### config.mk
export PLATFORM = ihp-sg13g2
export DESIGN_NAME = timer_apb_ctrl
export DESIGN_NICKNAME = d
export VERILOG_FILES = /design/src/rtl/timer_ctrl_pkg.sv /design/src/rtl/timer_prescaler.sv /design/src/rtl/timer_apb_ctrl.sv
export SDC_FILE = /design/constraint.sdc
export NUM_CORES = 1
export LEC_CHECK = 0
export ABC_CLOCK_PERIOD_IN_PS = 2280
export BUFFER_PORTS_ARGS = -buffer_cell sg13g2_buf_2
export CAP_MARGIN = 20
export CORE_MARGIN = 18
export CORE_UTILIZATION = 54
export CTS_CLUSTER_DIAMETER = 80
export DETAILED_ROUTE_END_ITERATION = 7
export PLACE_DENSITY = 0.85
export SLEW_MARGIN = 20
export SYNTH_ARGS = -nofsm -noshare
export SYNTH_HDL_FRONTEND = slang
export SYNTH_HIERARCHICAL = 1
export SYNTH_SLANG_ARGS = --single-unit
### constraint.sdc
create_clock -name PCLK -period 2.28 [get_ports PCLK]
set_clock_uncertainty 0.15 [all_clocks]
set_input_delay 0.342 -clock PCLK [delete_from_list [all_inputs] [get_ports PCLK]]
set_output_delay 0.342 -clock PCLK [all_outputs]
set_load 0.05 [all_outputs]
### src/rtl/timer_ctrl_pkg.sv
// Shared constants for the timer controller: register map, field positions
// and sequencing FSM states.
package timer_ctrl_pkg;

   localparam logic [1:0] ADDR_LOAD   = 2'd0;
   localparam logic [1:0] ADDR_CTRL   = 2'd1;
   localparam logic [1:0] ADDR_STATUS = 2'd2;
   localparam logic [1:0] ADDR_COUNT  = 2'd3;

   localparam int CTRL_EN      = 0;
   localparam int CTRL_MODE    = 1;
   localparam int CTRL_IE      = 2;
   localparam int CTRL_PRE_LSB = 4;

   localparam int STAT_DONE    = 0;
   localparam int STAT_RUNNING = 1;
   localparam int STAT_OVR     = 2;

   typedef enum logic [1:0] {
      ST_IDLE   = 2'd0,
      ST_LOAD   = 2'd1,
      ST_RUN    = 2'd2,
      ST_EXPIRE = 2'd3
   } state_e;

endpackage

### src/rtl/timer_prescaler.sv
// Count-enable divider: tick once every div+1 cycles, restarting from zero
// whenever clear is held.
module timer_prescaler #(
   parameter int PRE_W = 4
) (
   input  logic             clk,
   input  logic             rst,
   input  logic             clear,
   input  logic [PRE_W-1:0] div,
   output logic             tick
);

   logic [PRE_W-1:0] cnt_r;

   // >= keeps the divider from running away if div shrinks mid-count
   assign tick = (cnt_r >= div);

   // Divider counter
   always_ff @(posedge clk or posedge rst) begin
      if (rst) begin
         cnt_r <= {PRE_W{1'b0}};
      end else if (clear || tick) begin
         cnt_r <= {PRE_W{1'b0}};
      end else begin
         cnt_r <= cnt_r + {{(PRE_W-1){1'b0}}, 1'b1};
      end
   end

endmodule

### src/rtl/timer_apb_ctrl.sv
// APB register block and sequencing FSM for the 8-bit timer datapath.
// Optional prescaler: define TIMER_CTRL_PRESCALE_EN to implement CTRL[7:4].
module timer_apb_ctrl
   import timer_ctrl_pkg::*;
#(
   parameter int DW    = 8,
   parameter int PRE_W = 4
) (
   input  logic          PCLK,
   input  logic          PRESET,
   input  logic          PSEL,
   input  logic          PENABLE,
   input  logic          PWRITE,
   input  logic [1:0]    PADDR,
   input  logic [DW-1:0] PWDATA,
   output logic [DW-1:0] PRDATA,
   output logic          PREADY,
   output logic [DW-1:0] timer_in,
   output logic          load,
   output logic          c_enable,
   input  logic [DW-1:0] count_val,
   input  logic          trig,
   output logic          irq
);

   state_e           state_r, state_n;
   logic [DW-1:0]    load_r, prdata_r, ctrl_rd_s, stat_rd_s;
   logic             en_r, mode_r, ie_r, done_r, ovr_r, irq_r;
   logic             en_n, ie_n, done_n, ovr_n;
   logic [PRE_W-1:0] pre_rd_s;
   logic             tick_s;
   logic             wr_s, rd_s, load_wr_s, ctrl_wr_s, stat_wr_s;

   assign wr_s      = PSEL & PENABLE & PWRITE;
   assign rd_s      = PSEL & ~PENABLE & ~PWRITE;
   assign load_wr_s = wr_s & (PADDR == ADDR_LOAD);
   assign ctrl_wr_s = wr_s & (PADDR == ADDR_CTRL);
   assign stat_wr_s = wr_s & (PADDR == ADDR_STATUS);

`ifdef TIMER_CTRL_PRESCALE_EN
   logic [PRE_W-1:0] pre_r;

   // Prescale field of CTRL
   always_ff @(posedge PCLK or posedge PRESET) begin
      if (PRESET) begin
         pre_r <= {PRE_W{1'b0}};
      end else if (ctrl_wr_s) begin
         pre_r <= PWDATA[CTRL_PRE_LSB +: PRE_W];
      end else begin
         pre_r <= pre_r;
      end
   end

   assign pre_rd_s = pre_r;

   timer_prescaler #(.PRE_W(PRE_W)) u_prescaler (
      .clk   (PCLK),
      .rst   (PRESET),
      .clear (state_r != ST_RUN),
      .div   (pre_r),
      .tick  (tick_s)
   );
`else
   assign pre_rd_s = {PRE_W{1'b0}};
   assign tick_s   = 1'b1;
`endif

   // Sequencer next state; expiry outranks a same-cycle EN-clear write
   always_comb begin
      state_n = state_r;
      case (state_r)
         ST_IDLE:   if (ctrl_wr_s && PWDATA[CTRL_EN]) state_n = ST_LOAD;
                    else                              state_n = ST_IDLE;
         ST_LOAD:   if (load_r == {DW{1'b0}})         state_n = ST_EXPIRE;
                    else                              state_n = ST_RUN;
         ST_RUN:    if (trig)                         state_n = ST_EXPIRE;
                    else if (!en_r || (ctrl_wr_s && !PWDATA[CTRL_EN]))
                                                      state_n = ST_IDLE;
                    else                              state_n = ST_RUN;
         ST_EXPIRE: if (mode_r && en_r)               state_n = ST_LOAD;
                    else                              state_n = ST_IDLE;
         default:                                     state_n = ST_IDLE;
      endcase
   end

   // Next values of CTRL/STATUS flags; hardware set beats W1C clear
   always_comb begin
      en_n   = en_r;
      ie_n   = ie_r;
      done_n = done_r;
      ovr_n  = ovr_r;
      if (state_r == ST_EXPIRE && state_n == ST_IDLE) en_n = 1'b0;
      else if (ctrl_wr_s)                             en_n = PWDATA[CTRL_EN];
      else                                            en_n = en_r;
      if (ctrl_wr_s) ie_n = PWDATA[CTRL_IE];
      else           ie_n = ie_r;
      if (state_r == ST_EXPIRE)                     done_n = 1'b1;
      else if (stat_wr_s && PWDATA[STAT_DONE])      done_n = 1'b0;
      else                                          done_n = done_r;
      if (state_r == ST_EXPIRE && done_r)           ovr_n = 1'b1;
      else if (stat_wr_s && PWDATA[STAT_OVR])       ovr_n = 1'b0;
      else                                          ovr_n = ovr_r;
   end

   // Read-back images of CTRL and STATUS
   always_comb begin
      ctrl_rd_s                            = {DW{1'b0}};
      ctrl_rd_s[CTRL_EN]                   = en_r;
      ctrl_rd_s[CTRL_MODE]                 = mode_r;
      ctrl_rd_s[CTRL_IE]                   = ie_r;
      ctrl_rd_s[CTRL_PRE_LSB +: PRE_W]     = pre_rd_s;
      stat_rd_s                            = {DW{1'b0}};
      stat_rd_s[STAT_DONE]                 = done_r;
      stat_rd_s[STAT_RUNNING]              = (state_r != ST_IDLE);
      stat_rd_s[STAT_OVR]                  = ovr_r;
   end

   // State and register file
   always_ff @(posedge PCLK or posedge PRESET) begin
      if (PRESET) begin
         state_r <= ST_IDLE;
         load_r  <= {DW{1'b0}};
         en_r    <= 1'b0;
         mode_r  <= 1'b0;
         ie_r    <= 1'b0;
         done_r  <= 1'b0;
         ovr_r   <= 1'b0;
         irq_r   <= 1'b0;
      end else begin
         state_r <= state_n;
         load_r  <= load_wr_s ? PWDATA : load_r;
         mode_r  <= ctrl_wr_s ? PWDATA[CTRL_MODE] : mode_r;
         en_r    <= en_n;
         ie_r    <= ie_n;
         done_r  <= done_n;
         ovr_r   <= ovr_n;
         irq_r   <= ie_n & done_n;
      end
   end

   // Read data captured at the end of the setup phase, held otherwise
   always_ff @(posedge PCLK or posedge PRESET) begin
      if (PRESET) begin
         prdata_r <= {DW{1'b0}};
      end else if (rd_s) begin
         case (PADDR)
            ADDR_LOAD:   prdata_r <= load_r;
            ADDR_CTRL:   prdata_r <= ctrl_rd_s;
            ADDR_STATUS: prdata_r <= stat_rd_s;
            ADDR_COUNT:  prdata_r <= count_val;
            default:     prdata_r <= {DW{1'b0}};
         endcase
      end else begin
         prdata_r <= prdata_r;
      end
   end

   assign PRDATA   = prdata_r;
   assign PREADY   = 1'b1;
   assign timer_in = load_r;
   assign load     = (state_r == ST_LOAD);
   assign c_enable = (state_r == ST_RUN) & tick_s;
   assign irq      = irq_r;

endmodule

**Word level (Yosys, flattened, before mapping)**

Cells that the tools add are included.

- Equality and inequality tests: 6
- Bitwise gates (word level): 10
- Reduce and logical (&&, ||, !) cells: 17
- Multiplexer cells: 14

Operators by type and width:

| operator | number |
|---|---|
| 8-bit case mux with 4 select lines | 1 |
| 1-bit two-way mux | 10 |
| 1-bit bitwise AND | 8 |
| 2-bit equality test, second input constant | 4 |
| 8-bit zero test | 1 |
| 2-bit case mux with 4 select lines | 1 |
| 1-bit logical AND | 7 |
| 2-bit zero test | 3 |
| 2-bit nonzero test | 3 |
| 2-bit by 1-bit equality test with 1-bit output, second input constant | 2 |
| 2-bit two-way mux | 2 |
| 1-bit zero test | 2 |
| 1-bit inverter | 2 |
| 1-bit logical OR | 1 |

- Word-level logic and storage cells: 56
- Flip-flop bits (word level): 24

**Longest topological paths before layout**

Gate-level depths: netlist (run 1).

- Word-level depth: 11
- Depth in mapped cells: 4
- Depth with buffers taken out: 3

**Worst setup path after synthesis (run 1)**

No wires, ideal clock.

- Path type: input to register
- From: in PADDR[0]
- To: reg load_r[6] (netlist: timer_in[6])
- Cell stages on the path: 4
- Data required time: 2006 ps
- Path buffers: 1
- Setup slack: 1131 ps
- Arrival time: 875 ps
- Library setup time: 124 ps
- Path through: or2_1 -> buf_4 -> nor2_2 -> mux2_1

- Word-level cells in the longest chain between the ends: 2

Ends and longest elaborated chain:

| element | RTL line | text |
|---|---|---|
| from (decl) | timer_apb_ctrl.sv:14 | `input logic [1:0] PADDR,` |
| 2-bit zero test | timer_apb_ctrl.sv:36 | `assign load_wr_s = wr_s & (PADDR == ADDR_LOAD);` |
| 1-bit bitwise AND | timer_apb_ctrl.sv:36 |  |
| to (signal assigned) | timer_apb_ctrl.sv:122 | `load_r <= {DW{1'b0}};` |
| to (signal assigned) | timer_apb_ctrl.sv:131 | `load_r <= load_wr_s ? PWDATA : load_r;` |
| to (decl) | timer_apb_ctrl.sv:27 | `logic [DW-1:0] load_r, prdata_r, ctrl_rd_s, stat_rd_s;` |

Every way passes these cells.
A chain may end at the register's enable or synchronous reset.

**Worst setup path in the final report (run 1)**

- From: reg state_r[0]
- To: out load

- Word-level cells in the longest chain between the ends: 1

Ends and longest elaborated chain:

| element | RTL line | text |
|---|---|---|
| from (decl) | timer_apb_ctrl.sv:26 | `state_e state_r, state_n;` |
| from (signal assigned) | timer_apb_ctrl.sv:130 | `state_r <= state_n;` |
| 2-bit by 1-bit equality test with 1-bit output | timer_apb_ctrl.sv:161 | `assign load = (state_r == ST_LOAD);` |
| to (decl) | timer_apb_ctrl.sv:19 | `output logic load,` |

Every way passes these cells.

==> results of run 1 <==
-- stage by stage --
| step | util, % | worst slack (ns) | instance area [um^2] | total power (W) |
|---|---|---|---|---|
| global placement | 66.7 | 0.902 | 2530 | 0.00114 |
| floorplan | - | 1.13 | 2170 | 0.00103 |
| CTS | 67.8 | 0.958 | 2580 | 0.00126 |
| finish | 67.8 | 0.959 | 2580 | 0.00126 |
| global route | 67.8 | 0.888 | 2580 | 0.00131 |
| detailed placement | 66.7 | 0.830 | 2530 | 0.00115 |
-- report_power, final --
group	total [W]	switching [W]	internal (W)
logic	0.000359	0.000225	0.000133
registers	0.000780	0.0000590	0.000721
clock network	0.000119	0.0000752	0.0000438
-- layer usage --
metal   vias to the layer above  wire length (um)  track usage (%)
Metal1                      495                 -                -
Metal5                        -                 6                0
Metal2                      404              2410             16.5
Metal4                        2               107            0.357
Metal3                       25              1560             8.74
-- critical path: cells and delay by family (launching register included) --
family,cells,cell delay [ns]
simple gates,1,0.20
flops,1,0.25
buf+inv,1,0.19
-- synthesized netlist by cell type --
cell type and number:
nand2_1 4, buf_4 1, a221oi_1 1, o21ai_1 11, and3_1 2, nand3b_1 2, mux4_1 3, nand2b_1 1
nor3_2 1, mux2_1 17, buf_1 1, tiehi 1, or2_1 2, a21oi_1 1, nor2b_1 4, inv_1 11
nor2_1 2, a22oi_1 1, nor2_2 1, nand4_1 1, buf_2 3, dfrbpq_1 24, nor3_1 1, nor4_1 2
nand3_1 10
-- logic make-up after synthesis --
family,count (synthesis)
AND/OR/NAND/NOR,33
other,1
buffers and inverters,16
flip-flops,24
multiplexers,20
AO/OA/AOI/OAI,14
-- sequential cells by signal (all words and copies together) (netlist names) --
signal / cells
PRDATA: 8
done_r: 1
en_r: 1
ie_r: 1
irq: 1
mode_r: 1
ovr_r: 1
state_r: 2
timer_in: 8
-- how the worst max path moves through the flow --
stage,startpoint,end,slack [ns],cells after the start
finish,state_r[0],load,0.96,2
global route,state_r[0],load,0.89,2
floorplan,PADDR[0],timer_in[6],1.13,4
detailed placement,PWRITE,timer_in[2],0.83,4
CTS,state_r[0],load,0.96,2
global placement,PWRITE,timer_in[5],0.90,4
-- layout make-up --
type	count	area share, %
flip-flops and latches	24	45.6
multi-input cells	67	33.9
tie cells	1	0.281
repair buffers	47	16.2
clock buffers	5	1.76
inverters	11	2.32
==> results.cfg, run 1 <==
[run_status]
status = finished, final reports clean

[global_route]
grt_pass1_vias = 996
grt_pass1_wl_mm = 6.56
grt_max_degree = 9
grt.total_usage_pct = 6.14
grt_antenna_before_repair = 0
grt-ovfl-total = 0

[placement]
dp.cells = 150
dp_hpwl_mm = 3.49
gp_congestion = 0.514
placement.io_buffers = 42

[sta]
finalCritPeriodShare_pct = 57.9
hold_violations = 0
final_max_slew_viol_count = 0
period_minus_slack_ns = 1.32
hold_ws_ns = 0.162
maxSlewHeadroom_pct = 85.2
worstMarginPinSlew_ns = 0.371
final.setup.tns_ns = 0
rsz0062_at_grt = false
fmax_mhz = 757
finalSetupViolCount = 0
drv_fanout = 0

[worst_setup_path]
endpoint_kind = output port
slowest_stage = dfrbpq_1
cp_max_fo = 7
worstSetupPathType = reg -> out
crit_chain = nor2b_1, buf_2
startpoint_type = flip-flop
required_ns = 1.79
rr_worst_depth = 3
reg2reg_from = state_r[0]
slowest_delay_ns = 0.25
reg2reg_slack_ns = 1.36
r2r-end = PRDATA[1]
worstPathArrival_ns = 0.83

[floorplanning]
taps = 0
pin_count = 44
start_util_pct = 57.0
die_w_um = 99.3
die_area_um2 = 9870
die_h_um = 99.3
row_count = 16
core_area_um2 = 3800

[yosys]
synth.area.mux_share_pct = 19.5
synth_top_cell_by_area = dfrbpq_1
yosysWarnings = 3
synth_xor_area_share_pct = 0
ys_ff_latch = 24
synth_top_area_share_pct = 54.3
seq_area_frac_synth_pct = 54.3
synth_compound_area_share_pct = 6.20
synth_comb_area_leader = multiplexers
yosys.cell_types.count = 25
yosys.area_share.simple_pct = 14.7
synth_fp_nets = 132
synthCells = 108
ys_top_cells_by_area = dfrbpq_1 (54%), mux2_1 (14%), mux4_1 (5.3%)
synth_area_per_cell_um2 = 20.1
syn-cell-area_um2 = 2170

[cells_and_area]
multi_input_area_um2 = 875
diodes = 0
nFillCells = 186
layout.nets = 181
final_common_cell = buf_2
seq_area_um2 = 1180
layout-drive-gt1-share_pct = 31.6
fin_cells = 155
layout_common_cells = buf_2 (47), dfrbpq_1 (24), mux2_1 (17)
syn_to_final_growth_pct = 19.1

[cts]
clock_path_buffers = 2
postCtsHoldBufs = 0
htree_levels = 2
cts_resized = 0
clk_latency_ns = 0.19
cts_tree = built
clk_root_buffer_cell = buf_2
clk_pin_slew_worst_paths_ns = 0.06
numClockSinks = 24
cts_setup_buffers = 0
numCtsBuffers = 5

[route]
wire_per_inst_um = 26.4
first_pass_iters = 4
ant_nets = 0
route.vias.total = 926
drt-total-wl_mm = 4.09
drc_errors = 0
via_per_inst = 5.97
drt_iter0_drc = 67

[power]
cellPowerDensity_nw_per_um2 = 487
p_leak_nw = 91.7
max-vdd-ir-drop_mv = 1.78

[min_path]
holdPathStages = 2
hp-class = reg -> reg
min-delay-start = ovr_r
min_to = ovr_r

[job]
drv_cap = 0
Power figures use the tool's default switching activity.
==> inputs of run 2 (changes only) <==
Settings changed: ABC_CLOCK_PERIOD_IN_PS 2280 to 1200, CORE_UTILIZATION 54 to 46, PLACE_DENSITY 0.85 to 0.77.
Clock period 2.28 ns to 1.2 ns, I/O delays scaled along.
==> results.cfg, run 2 (synthesized netlist as in run 1, its figures left out) <==
[route]
via_per_inst = 5.78
ant_nets = 0
first_pass_iters = 4
drc_errors = 0
route.vias.total = 925
drt-total-wl_mm = 4.36
drt_iter0_drc = 33
wire_per_inst_um = 27.2

[global_route]
top_usage_layer = Metal2
grt_pass1_vias = 1033
grt_use_metal2_pct = 15.0
grt.metal3_usage_pct = 9.45
grt-ovfl-total = 0
grt_pass1_wl_mm = 6.84
grt_max_degree = 9
use_metal4_pct = 0
grt_antenna_before_repair = 0
grt.total_usage_pct = 5.93

[cts]
htree_levels = 2
clock_path_buffers = 2
numClockSinks = 24
cts_setup_buffers = 0
clk_root_buffer_cell = buf_2
clk_latency_ns = 0.20
cts_tree = built
clk_pin_slew_worst_paths_ns = 0.07
numCtsBuffers = 5

[floorplanning]
die_area_um2 = 10900
pin_count = 44
start_util_pct = 49.5
die_h_um = 105
row_count = 17
taps = 0
core_area_um2 = 4380
die_w_um = 105

[placement]
placement.io_buffers = 42
gp_congestion = 0.569
dpl_worst_slack_ns = 0.0855
dp_hpwl_mm = 3.68
place_area_um2 = 2560

[sta]
timing.final.ws_setup_ns = 0.0710
finalSetupViolCount = 0
maxSlewHeadroom_pct = 90.5
drv_fanout = 0
period_minus_slack_ns = 1.13
final_max_slew_viol_count = 0
fmax_mhz = 886
worstMarginPinSlew_ns = 0.238
finalCritPeriodShare_pct = 94.1
hold_violations = 0

[cells_and_area]
seq_area_um2 = 1180
diodes = 0
nFillCells = 247
stdcell_area_um2 = 2650
multi_input_area_um2 = 882
final_common_cell = buf_2
layout.nets = 186
layout_common_cells = buf_2 (47), dfrbpq_1 (24), mux2_1 (17)
layout-drive-gt1-share_pct = 32.5
syn_to_final_growth_pct = 22.3

[worst_setup_path]
required_ns = 0.87
cp_max_fo = 7
worstPathArrival_ns = 0.80
endpoint_kind = output port
worstSetupPathType = reg -> out
startpoint_type = flip-flop

[min_path]
hp-class = in -> reg

[power]
max-vdd-ir-drop_mv = 4.36
p_leak_nw = 121
cellPowerDensity_nw_per_um2 = 915

[job]
drv_cap = 0

[run_status]
status = finished, final reports clean
## run 2: cell count changes in the layout (fill, tap and decap cells not counted), sizes merged
cell         before  now
buf              52   55
dlygate4sd3       0    2
## run 2: final cells by class
class,instances,share of cell area [%]
clock buffers,5,1.71
inverters,11,2.26
multi-input cells,67,33.3
flip-flops and latches,24,44.4
tie cells,1,0.274
repair buffers,52,18.1
## run 2: timing repair
action / in CTS / in global routing
endpoints found under the setup margin: 0 / 2
gates resized for setup: 0 / 3
hold buffers: 0 / 2
endpoints found under the hold margin: 0 / 2
## run 2: critical path, cell delays in order (launching register included)
cell and delay [ns]:
dfrbpq_1 0.26, nor2b_2 0.16, buf_2 0.17
## run 2: through the flow
stage / hold WS, ns / instances / util, % / TNS (ns) / power (W)
2_1_floorplan: 0.120 / 108 / - / 0 / 0.00196
3_3_place_gp: 0.139 / 153 / 58.4 / 0 / 0.00218
3_5_place_dp: 0.143 / 153 / 58.4 / 0 / 0.00220
4_1_cts: 0.0108 / 158 / 59.4 / 0 / 0.00242
5_1_grt: -0.000446 / 160 / 60.5 / -0.00463 / 0.00253
6_report: 0.0205 / 160 / 60.5 / 0 / 0.00243
## run 2: path summary, 6_finish.rpt
path,from,end,slack (ns),depth (start not counted)
setup / recovery,state_r[0],load,0.07,2
hold / removal,PWDATA[5],timer_in[5],0.02,2
setup reg to reg,state_r[0],PRDATA[1],0.25,3
hold reg to reg,ovr_r,ovr_r,0.17,2
max in group asynchronous,PRESET,ovr_r,0.51,3
min in group asynchronous,PRESET,timer_in[1],0.09,2
## run 2: report_power, final
part	internal (W)	switching, W	total, W
Combinational	0.000270	0.000433	0.000703
Clock	0.0000833	0.000153	0.000237
Sequential	0.00137	0.000117	0.00149
## run 2: per-layer routing
layer   wire, um  vias up
Metal1         -      504
Metal5         0        -
Metal4         8        0
Metal2      2320      417
Metal3      2030        4
